$ cat src/rtl/pdp8_pkg.sv
// Shared PDP-8 definitions: word/address widths plus the memory arbiter's
// state/client encodings and its grant-selection helper.
`ifndef ADDR_WIDTH
`define ADDR_WIDTH 12
`endif
`ifndef DATA_WIDTH
`define DATA_WIDTH 12
`endif

package pdp8_pkg;

  typedef enum logic [1:0] {
    IDLE  = 2'd0,
    ISSUE = 2'd1,
    WAIT  = 2'd2,
    RESP  = 2'd3
  } arb_state_e;

  typedef enum logic [1:0] {
    CL_IFU  = 2'd0,
    CL_EXRD = 2'd1,
    CL_EXWR = 2'd2
  } arb_client_e;

  localparam int ARB_STARVE_LIMIT_DEF = 8;
  localparam int ARB_RD_LATENCY_DEF   = 1;

  // exec_wr > exec_rd > ifu, unless fetch has lost too many times in a row.
  function automatic arb_client_e arb_pick(input logic wr_req,
                                           input logic rd_req,
                                           input logic ifu_req,
                                           input logic ifu_starved);
    arb_client_e win;
    if (ifu_req && ifu_starved) begin
      win = CL_IFU;
    end else if (wr_req) begin
      win = CL_EXWR;
    end else if (rd_req) begin
      win = CL_EXRD;
    end else begin
      win = CL_IFU;
    end
    return win;
  endfunction

endpackage

$ cat src/rtl/pdp_mem_arbiter.sv
// Single-port memory arbiter merging fetch read, execution read and execution
// write onto one synchronous memory with a fixed read latency.
module pdp_mem_arbiter
  import pdp8_pkg::*;
#(
  parameter int RD_LATENCY   = ARB_RD_LATENCY_DEF,
  parameter int STARVE_LIMIT = ARB_STARVE_LIMIT_DEF
) (
  input  logic                   clk,
  input  logic                   reset,
  input  logic                   ifu_rd_req,
  input  logic [`ADDR_WIDTH-1:0] ifu_rd_addr,
  output logic [`DATA_WIDTH-1:0] ifu_rd_data,
  output logic                   ifu_rd_valid,
  input  logic                   exec_rd_req,
  input  logic [`ADDR_WIDTH-1:0] exec_rd_addr,
  output logic [`DATA_WIDTH-1:0] exec_rd_data,
  output logic                   exec_rd_valid,
  input  logic                   exec_wr_req,
  input  logic [`ADDR_WIDTH-1:0] exec_wr_addr,
  input  logic [`DATA_WIDTH-1:0] exec_wr_data,
  output logic                   exec_wr_done,
  output logic                   mem_req,
  output logic                   mem_we,
  output logic [`ADDR_WIDTH-1:0] mem_addr,
  output logic [`DATA_WIDTH-1:0] mem_wdata,
  input  logic [`DATA_WIDTH-1:0] mem_rdata,
  output logic                   arb_busy
);

  localparam int SW = $clog2(STARVE_LIMIT + 1);
  localparam int LW = 3;

  arb_state_e             state;
  arb_state_e             state_nxt;
  arb_client_e            client;
  arb_client_e            client_nxt;
  arb_client_e            win;
  logic [LW-1:0]          lat_cnt;
  logic [LW-1:0]          lat_nxt;
  logic [SW-1:0]          starve_cnt;
  logic [SW-1:0]          starve_nxt;
  logic                   starved;
  logic                   any_req;
  logic                   mem_req_nxt;
  logic                   mem_we_nxt;
  logic [`ADDR_WIDTH-1:0] mem_addr_nxt;
  logic [`DATA_WIDTH-1:0] mem_wdata_nxt;
  logic [`DATA_WIDTH-1:0] ifu_data_nxt;
  logic [`DATA_WIDTH-1:0] exec_data_nxt;
  logic                   ifu_valid_nxt;
  logic                   exec_valid_nxt;
  logic                   wr_done_nxt;
  logic                   busy_nxt;

  assign starved = (starve_cnt == SW'(STARVE_LIMIT));
  assign any_req = ifu_rd_req | exec_rd_req | exec_wr_req;
  assign win     = arb_pick(exec_wr_req, exec_rd_req, ifu_rd_req, starved);

  always_comb begin
    state_nxt      = state;
    client_nxt     = client;
    lat_nxt        = lat_cnt;
    starve_nxt     = starve_cnt;
    mem_req_nxt    = 1'b0;
    mem_we_nxt     = 1'b0;
    mem_addr_nxt   = mem_addr;
    mem_wdata_nxt  = mem_wdata;
    ifu_data_nxt   = ifu_rd_data;
    exec_data_nxt  = exec_rd_data;
    ifu_valid_nxt  = 1'b0;
    exec_valid_nxt = 1'b0;
    wr_done_nxt    = 1'b0;

    case (state)
      IDLE: begin
        if (any_req) begin
          state_nxt   = ISSUE;
          client_nxt  = win;
          mem_req_nxt = 1'b1;
          case (win)
            CL_EXWR: begin
              mem_we_nxt    = 1'b1;
              mem_addr_nxt  = exec_wr_addr;
              mem_wdata_nxt = exec_wr_data;
            end
            CL_EXRD: mem_addr_nxt = exec_rd_addr;
            default: mem_addr_nxt = ifu_rd_addr;
          endcase
          // Fetch loss is only counted when fetch was actually asking.
          if (win == CL_IFU) begin
            starve_nxt = '0;
          end else if (ifu_rd_req && !starved) begin
            starve_nxt = starve_cnt + SW'(1);
          end else begin
            starve_nxt = starve_cnt;
          end
        end else begin
          state_nxt = IDLE;
        end
      end

      ISSUE: begin
        if (client == CL_EXWR) begin
          state_nxt   = RESP;
          wr_done_nxt = 1'b1;
        end else begin
          state_nxt = WAIT;
          lat_nxt   = LW'(RD_LATENCY);
        end
      end

      // mem_rdata is valid in the last WAIT cycle; capture and flag together.
      WAIT: begin
        if (lat_cnt <= LW'(1)) begin
          state_nxt = RESP;
          lat_nxt   = '0;
          if (client == CL_EXRD) begin
            exec_data_nxt  = mem_rdata;
            exec_valid_nxt = 1'b1;
          end else begin
            ifu_data_nxt  = mem_rdata;
            ifu_valid_nxt = 1'b1;
          end
        end else begin
          lat_nxt = lat_cnt - LW'(1);
        end
      end

      RESP:    state_nxt = IDLE;
      default: state_nxt = IDLE;
    endcase

    busy_nxt = (state_nxt != IDLE);
  end

  // State and every output register; reset discards any in-flight access.
  always_ff @(posedge clk or posedge reset) begin
    if (reset) begin
      state         <= IDLE;
      client        <= CL_IFU;
      lat_cnt       <= '0;
      starve_cnt    <= '0;
      mem_req       <= 1'b0;
      mem_we        <= 1'b0;
      mem_addr      <= '0;
      mem_wdata     <= '0;
      ifu_rd_data   <= '0;
      exec_rd_data  <= '0;
      ifu_rd_valid  <= 1'b0;
      exec_rd_valid <= 1'b0;
      exec_wr_done  <= 1'b0;
      arb_busy      <= 1'b0;
    end else begin
      state         <= state_nxt;
      client        <= client_nxt;
      lat_cnt       <= lat_nxt;
      starve_cnt    <= starve_nxt;
      mem_req       <= mem_req_nxt;
      mem_we        <= mem_we_nxt;
      mem_addr      <= mem_addr_nxt;
      mem_wdata     <= mem_wdata_nxt;
      ifu_rd_data   <= ifu_data_nxt;
      exec_rd_data  <= exec_data_nxt;
      ifu_rd_valid  <= ifu_valid_nxt;
      exec_rd_valid <= exec_valid_nxt;
      exec_wr_done  <= wr_done_nxt;
      arb_busy      <= busy_nxt;
    end
  end

endmodule

$ cat config.mk
export PLATFORM = ihp-sg13g2
export DESIGN_NAME = pdp_mem_arbiter
export DESIGN_NICKNAME = d
export VERILOG_FILES = /design/src/rtl/pdp8_pkg.sv /design/src/rtl/pdp_mem_arbiter.sv
export SDC_FILE = /design/constraint.sdc
export NUM_CORES = 1
export LEC_CHECK = 0
export BUFFER_PORTS_ARGS = -buffer_cell sg13g2_buf_2
export CORE_MARGIN = 24
export CORE_UTILIZATION = 50
export DETAILED_ROUTE_END_ITERATION = 8
export PLACE_DENSITY_LB_ADDON = 0.05
export SLEW_MARGIN = 20
export SYNTH_ARGS = -nofsm -noshare
export SYNTH_HDL_FRONTEND = slang
export SYNTH_SLANG_ARGS = --single-unit
$ cat constraint.sdc
create_clock -name clk -period 2 [get_ports clk]
set_clock_uncertainty 0.1 [all_clocks]
set_input_delay 0.4 -clock clk [delete_from_list [all_inputs] [get_ports clk]]
set_output_delay 0.4 -clock clk [all_outputs]
set_load 0.1 [all_outputs]
# Word-level counts from Yosys, hierarchy flattened

Cells that the tools add are included.

RAM bits: 0
Input bits: 65
Word-level logic and storage cells: 69
Bits in read-only memories: 0
Flip-flop bits (word level): 65
Latch bits: 0
Memories: 0

Reduce and logical (&&, ||, !) cells: 14
Div/mod/pow operators: 0
Bitwise gates (word level): 3
Equality and inequality tests: 9
Shift operators: 0
$mul: 0
Order comparisons: 1
Add/subtract/negate cells: 2
Muxes and demuxes: 26

Operator list:

| operator                                                              | count |
|---|---|
| 12-bit case mux with 2 select lines                                   | 1 |
| 1-bit 2-to-1 mux                                                      | 16 |
| 3-bit AND reduction                                                   | 4 |
| 2-bit equality test, second input constant                            | 4 |
| 4-bit 2-to-1 mux                                                      | 2 |
| 2-bit case mux with 4 select lines                                    | 1 |
| 2-bit by 1-bit equality test with 1-bit output, second input constant | 3 |
| 2-bit 2-to-1 mux                                                      | 3 |
| 3-bit 2-to-1 mux                                                      | 2 |
| 3-bit case mux with 2 select lines                                    | 1 |
| 2-bit nonzero test                                                    | 3 |
| 4-bit by 1-bit adder with 4-bit output, second input constant         | 1 |
| 4-bit equality test, second input constant                            | 1 |
| 2-bit logical NOT                                                     | 2 |
| 2-bit AND reduction                                                   | 2 |
| 3-bit by 1-bit <= comparator with 1-bit output, second input constant | 1 |
| 3-bit by 1-bit subtractor with 3-bit output, second input constant    | 1 |
| 1-bit logical AND                                                     | 2 |
| 2-bit != test, second input constant                                  | 1 |
| 1-bit OR                                                              | 2 |
| 1-bit logical NOT                                                     | 1 |
| 1-bit NOT                                                             | 1 |

# Longest topological paths before layout

Gate-level depths: netlist (run 1).

Depth in word-level cells: 7
Mapped depth: 10

# Worst setup path after synthesis (run 1)

OpenSTA, ideal clock, no wires.

Kind: input port to flip-flop
Start: input exec_wr_req
End: register mem_wdata[0]
Data arrival time: 1.275 ns
Library setup time: 0.126 ns
Data required time: 1.774 ns
Setup slack: 0.499 ns
Path buffers: 5
Stages on the path: 10
Cell sequence: buf_8 or2_1 buf_8 o21ai_1 buf_4 inv_4 nand3_1 buf_8 buf_8 mux2_1

Word-level cells in the longest chain between the ends: 4
Elaborated cells on any way between the ends: 5
Classes of those cells: 1 x eq/ne; 2 x mux; 1 x bitwise; 1 x reduce/logical

RTL lines:

| what                            | RTL line               | source |
|---|---|---|
| start, declared                 | pdp_mem_arbiter.sv:19  | `input logic exec_wr_req,` |
| 2-bit 2-to-1 mux                | pdp8_pkg.sv:36         | `end else if (wr_req) begin` |
| 2-bit 2-to-1 mux                | pdp8_pkg.sv:34         | `if (ifu_req && ifu_starved) begin` |
| 2-bit equality test             | pdp_mem_arbiter.sv:81  | `case (win)` |
| 3-bit AND reduction (no line) * | n/a                    |  |
| end signal, assigned            | pdp_mem_arbiter.sv:162 | `mem_wdata <= mem_wdata_nxt;` |
| end, declared                   | pdp_mem_arbiter.sv:26  | `` output logic [`DATA_WIDTH-1:0] mem_wdata, `` |

Mark *: on every way between the ends. The rest lies on a longest branch, timed or not.
A chain may end at the register's enable or synchronous reset.

# Worst setup path after layout (run 1)

Start: register state[1]
End: register exec_rd_data[0]

Word-level cells in the longest chain between the ends: 2

RTL lines:

| what                          | RTL line               | source |
|---|---|---|
| start, declared               | pdp_mem_arbiter.sv:34  | `arb_state_e state;` |
| start signal, assigned        | pdp_mem_arbiter.sv:155 | `state <= state_nxt;` |
| 2-bit equality test           | pdp_mem_arbiter.sv:75  | `case (state)` |
| 3-bit AND reduction (no line) | n/a                    |  |
| end signal, assigned          | pdp_mem_arbiter.sv:164 | `exec_rd_data <= exec_data_nxt;` |
| end, declared                 | pdp_mem_arbiter.sv:17  | `` output logic [`DATA_WIDTH-1:0] exec_rd_data, `` |

Every way passes these cells.

==> metrics, run 1 <==
Comb pwr share a little under half; I/O Buffers approximately 120; Critical Path Source state[1]; worst-margin pin slew 0.4023 ns; max-cap viol count 0; sw frac between 40% and 50%; NetSw ~3 mW; worst flop-to-flop path startpoint state[1]; P_int between 4 and 5 mW; synthesized net count between 300 and 400; slew margin rel. between 80% and 90%; largest net degree at the start of global routing 17; first-pass GRT wire length ~19000 µm; clock tree buffer depth 2; fin crit period 1.580 ns; fraction of layout cells with a size suffix above 1 between 30% and 40%; core area between 10000 and 15000 µm²; final core utilization 66.41%; pwr/cell area 978.3 nW/µm²; pins over their fanout limit 1; dpl cells between 400 and 500; setup TNS 0 ns; Gates resized, CTS repair 0; non-filler cells, final 437; Post-CTS Hold Buffers 0; Detail Placement HPWL between 10000 and 15000 µm; routed vias/inst between 5 and 6; Seq/Total Area, Yosys around 57%; Seq. cell area roughly 3200 µm²; final wirelength between 10000 and 15000 µm; Final Hold Fails 0; Netlist cell types 27; cell taking the most area after synthesis dfrbpq_1; Register-to-Register Path Depth 5; # fillers between 500 and 600; setup bufs post-CTS 0; CTS tree done; htree depth 4; CTS buffer count 17; Critical Path Max Stage Delay about 0.39 ns; clock latency on the worst-skew pair 0.33 ns; Sink Count 65; max frequency ~630 MHz; commonest cells after routing, fill and taps aside buf_2, dfrbpq_1, mux2_1; Row Count 27; full die area ~24000 µm²; Post-layout nets 489; Placed Area about 6700 µm²; Final setup viols 0; antenna violations before repair 0; grt total ovfl 0; DRC viols 0; Worst Path Required approximately 2.1 ns; RSZ-0062 raised after global routing no; CP max-delay cell nand3_1; final worst path period share between 70% and 80%; Die X between 150 and 200 µm; # diodes 0; Reg power frac 40.5%; Worst-path clk slew roughly 0.030 ns; vias in the first global route roughly 2700; Clk pwr share between 10% and 20%; Max Slew Vio Count 0; Placer Congestion around 0.56; largest cells by area after synthesis dfrbpq_1, mux2_1, and2_1, a221oi_1, o21ai_1; synthesized instance count 271; synthesized area ~5600 µm²; # IOs 119; num tapcells 0; DR WL/cell ~29 µm; leakage 271.7 nW; hold path cells 2; vias 2521; die height 153.6 µm; initial drt markers 98; Worst Path Class, Setup flop to flop; Critical Path End Type flop; Multi-input gate area ~2100 µm²; ANT nets after route 0; crit-path cells inv_1 -> nor4_2 -> nand3_1 -> buf_2 -> mux2_1; Yosys reg bits 65; CP Launch Type flop; fraction of post-synthesis cell area in the top cell type by area between 50% and 60%; GRT Total Usage under 10%; Synth warnings 1; Area Overhead vs Synth 28.38%; failing checks max-fanout violations; hold_sp exec_wr_data[6]; Worst Path Arrival between 1.5 and 2 ns; HP Class input pin to flop; 1st-pass router iterations 4; IR drop worst, VDD slightly below 0.008 V; root buffer cell buf_4; Starting Density between 50% and 60%; Crit Path Max Fanout 7; most common cell after layout, fill and taps aside buf_2; Final Instance Area between 7000 and 8000 µm²; syn_area_per_cell 20.57 µm²; outcome complete, but fails checks
## layer usage
metal | GRT usage, % | wire [µm] | up-vias | part of all wire, %
Metal2 | 17.18 | 6419 | 1151 | 51
Metal1 | - | - | 1332 | -
Metal4 | 0 | 125 | 3 | 0.99
Metal3 | 12.44 | 6067 | 35 | 48
Metal5 | 0 | 10 | - | 0.079
## critical path, delay by kind of cell (launching register included)
kind,cells,cell delay [ns]
buffers and inverters,2,0.34
and+or+nand+nor,2,0.62
muxes,1,0.14
DFF,1,0.26
## cells by family after synthesis
group                  share of synthesized area, %
AO/OA/AOI/OAI                                 7.546
XOR/XNOR                                     0.2603
buffers and inverters                         5.044
flip-flops                                    57.11
multiplexers                                  15.30
AND/OR/NAND/NOR                               14.74
## sequential cells by signal (all words and copies together), names as in the netlist
| register | count |
|---|---|
| mem_addr | 12 |
| client | 2 |
| lat_cnt | 3 |
| exec_wr_done | 1 |
| ifu_rd_data | 12 |
| starve_cnt | 4 |
| ifu_rd_valid | 1 |
| exec_rd_valid | 1 |
| mem_req | 1 |
| state | 2 |
| arb_busy | 1 |
| mem_wdata | 12 |
| mem_we | 1 |
| exec_rd_data | 12 |
## final timing paths
check,slack [ns],endpoint
worst max-delay path,0.42,exec_rd_data[0]
worst min-delay path,0.16,mem_wdata[6]
worst max register to register,0.42,exec_rd_data[0]
worst min register to register,0.19,mem_addr[10]
max in group asynchronous,0.98,ifu_rd_data[8]
min in group asynchronous,0.30,mem_wdata[3]
## synthesized netlist by cell type
master,n
a21oi_1,2
a221oi_1,12
a22oi_1,6
and2_1,22
and4_1,1
buf_1,7
buf_2,5
buf_4,1
buf_8,4
dfrbpq_1,65
inv_1,12
inv_4,1
mux2_1,47
nand2_1,6
nand2b_1,2
nand3_1,16
nand3b_1,1
nand4_1,6
nor2_1,19
nor2b_1,10
nor3_1,2
nor4_1,1
nor4_2,2
o21ai_1,18
or2_1,1
or3_1,1
xor2_1,1
## power by group through the flow
| stage | sequential (mW) | combinational [mW] | clock (mW) |
|---|---|---|---|
| 2_1_floorplan | 4.57 | 0.803 | 0 |
| 3_3_place_gp | 2.85 | 3.17 | 0 |
| 3_5_place_dp | 2.86 | 3.19 | 0 |
| 4_1_cts | 2.84 | 3.20 | 1.02 |
| 5_1_grt | 2.89 | 3.32 | 1.08 |
| 6_report | 2.83 | 3.17 | 1.00 |
## area by class of cell
cell class / instances / share of cell area [%]
Clock buffer: 17 / 5.475
Clock inverter: 15 / 1.141
Inverter: 13 / 1.065
Multi-Input combinational cell: 176 / 29.48
Sequential cell: 65 / 44.49
Timing Repair Buffer: 151 / 18.35
## stage by stage
step | setup WS, ns | power [mW] | hold WS [ns]
after floorplan | 0.1545 | 5.375 | 0.1756
after global placement | 0.3825 | 6.017 | 0.1776
after detailed placement | 0.3483 | 6.051 | 0.1828
after CTS | 0.4198 | 7.066 | 0.1516
after global routing | 0.2849 | 7.296 | 0.1389
final | 0.4204 | 7.002 | 0.1639
(Power assumes the default switching activity.)
==> run 2, diff against run 1 <==
- clock period: 2 -> 1.6 ns (I/O delays scaled with it)
==> run 2 against run 1 <==
Effect of this change:
- the flow still finishes with violations (max-fanout violations)
- count of clock-buffer cells in the layout unchanged
- sequential share of layout area decreased by 0.22 points
- sequential power increased by 24%
- register-to-register slack got worse by 0.24 ns
- largest power group unchanged
- highest routed layer is now Metal4
==> metrics, run 2 (same netlist as run 1, synthesis figures left out) <==
# fillers 521 (was 550); largest net degree at the start of global routing 17 (unchanged); DRC viols 0 (unchanged); Detail Placement HPWL 9992 µm (was 10320 µm); failing checks max-fanout violations (unchanged); routed vias/inst 5.713 (was 5.769); total power 8.769 mW (was 7.002 mW); antenna violations before repair 0 (unchanged); Register-to-Register Path Depth 5 (unchanged); max frequency 702.5 MHz (was 633.1 MHz); crit-path cells inv_1 -> nor4_2 -> nand3_1 -> buf_1 -> mux2_1 (was inv_1 -> nor4_2 -> nand3_1 -> buf_2 -> mux2_1); vias 2508 (was 2521); leakage 276.2 nW (was 271.7 nW); # diodes 0 (unchanged); grt total ovfl 0 (unchanged); Critical Path End Type flop (unchanged); Clk pwr share 14.2% (was 14.3%); Comb pwr share 45.7% (was 45.2%); pins over their fanout limit 1 (unchanged); CTS buffer count 17 (unchanged); most common cell after layout, fill and taps aside buf_2 (unchanged); setup bufs post-CTS 0 (unchanged); P_int 5.048 mW (was 4.026 mW); commonest cells after routing, fill and taps aside buf_2, dfrbpq_1, mux2_1 (unchanged); Die X 153.6 µm (unchanged); R2R Path End exec_rd_data[11] (was exec_rd_data[0]); core area 10780 µm² (unchanged); CP max-delay cell dfrbpq_1 (was nand3_1); # IOs 119 (unchanged); clock latency on the worst-skew pair 0.33 ns (about the same); root buffer cell buf_4 (unchanged); Worst Path Required 1.71 ns (was 2.11 ns); Critical Path Sink exec_rd_data[11] (was exec_rd_data[0]); max-cap viol count 0 (unchanged); Final setup viols 0 (unchanged); WP buf/inv 2 (unchanged); Final Hold Fails 0 (unchanged); Multi-input gate area 2110 µm² (unchanged); CP Launch Type flop (unchanged); Post-CTS Hold Buffers 0 (unchanged); DR WL/cell 28.38 µm (was 28.89 µm); Sink Count 65 (unchanged); final worst path period share 88.96% (was 78.98%); initial drt markers 147 (was 98); NetSw 3.721 mW (was 2.976 mW); fin crit period 1.423 ns (was 1.580 ns); sw frac 42.43% (was 42.51%); htree depth 4 (unchanged); setup TNS 0 ns (unchanged); Starting Density 51.73% (unchanged); Seq. cell area 3184 µm² (unchanged); Critical Path Source state[1] (unchanged); slew margin rel. 85.76% (was 83.95%); num tapcells 0 (unchanged); Crit Path Max Fanout 8 (was 7); IR drop worst, VDD 0.009290 V (was 0.007915 V); I/O Buffers 118 (unchanged); Hold WS 0.08394 ns (was 0.1639 ns); worst flop-to-flop path startpoint state[1] (unchanged); Worst Path Class, Setup flop to flop (unchanged); final wirelength 12460 µm (was 12620 µm); Row Count 27 (unchanged); first-pass GRT wire length 18730 µm (was 18870 µm); Area Overhead vs Synth 29.03% (was 28.38%); outcome complete, but fails checks (unchanged); Gates resized, CTS repair 0 (unchanged); RSZ-0062 raised after global routing no (unchanged); cell family with most CP delay simple AND/OR/NAND/NOR gates (unchanged); full die area 23590 µm² (unchanged); 1st-pass router iterations 4 (unchanged); Reg power frac 40.1% (was 40.5%); Max Slew Vio Count 0 (unchanged); vias in the first global route 2703 (was 2711); Critical Path Max Stage Delay 0.26 ns (was 0.39 ns); pwr/cell area 1219 nW/µm² (was 978.3 nW/µm²); worst-margin pin slew 0.3572 ns (was 0.4023 ns); GRT Total Usage 7.256% (was 7.281%); R2R Setup Slk 0.18 ns (was 0.42 ns); clock tree buffer depth 2 (unchanged); CTS tree done (unchanged); final core utilization 66.75% (was 66.41%); Worst-path clk slew 0.03 ns (about the same); Placer Congestion 0.5591 (was 0.5635); HP Class input pin to flop (unchanged); ANT nets after route 0 (unchanged); die height 153.6 µm (unchanged); Worst Path Arrival 1.54 ns (was 1.69 ns); CP Depth 5 (unchanged); fraction of layout cells with a size suffix above 1 32.80% (was 32.04%); Post-layout nets 491 (was 489)
[run 2: metal layers]
layer	vias up	wire length [µm]	GRT usage, %	part of all wire (%)
Metal2	1131	6447	17.52	52
Metal1	1332	-	-	-
Metal5	-	0	0	0
Metal3	45	5810	12.08	47
Metal4	0	203	0	1.6
[run 2: worst min path at each step]
stage	startpoint	endpoint	slack, ns	depth (start not counted)
2_1_floorplan	lat_cnt[2]	lat_cnt[2]	0.18	1
6_report	exec_wr_data[11]	mem_wdata[11]	0.08	2
3_5_place_dp	mem_addr[10]	mem_addr[10]	0.18	2
3_3_place_gp	mem_addr[10]	mem_addr[10]	0.18	2
4_1_cts	exec_wr_data[11]	mem_wdata[11]	0.07	2
5_1_grt	exec_wr_data[11]	mem_wdata[11]	0.06	2
[run 2: stage by stage]
| step | instance area (µm²) | worst slack, ns | instances |
|---|---|---|---|
| 6_report | 7194 | 0.1766 | 439 |
| 5_1_grt | 7194 | 0.04756 | 439 |
| 2_1_floorplan | 5577 | 0.1785 | 271 |
| 3_5_place_dp | 6721 | 0.04537 | 407 |
| 4_1_cts | 7194 | 0.1368 | 439 |
| 3_3_place_gp | 6721 | 0.1042 | 407 |
[run 2: worst register-to-register path, stage delays in order, from the launching register on]
cell      delay, ns
dfrbpq_1       0.26
inv_1          0.14
nor4_2         0.23
nand3_1        0.17
buf_1          0.22
mux2_1         0.18
[run 2: power groups by stage]
stage / combinational (mW) / clock [mW] / sequential (mW)
floorplan: 1.00 / 0 / 5.71
global placement: 4.00 / 0 / 3.53
detailed placement: 4.03 / 0 / 3.54
CTS: 4.04 / 1.27 / 3.53
global route: 4.20 / 1.34 / 3.59
finish: 4.01 / 1.24 / 3.52
[run 2: area by class of cell]
type                            instances  share of cell area [%]
Sequential cell                        65                   44.26
Clock buffer                           17                   5.448
Inverter                               13                   1.084
Multi-Input combinational cell        176                   29.33
Clock inverter                         15                   1.135
Timing Repair Buffer                  153                   18.74
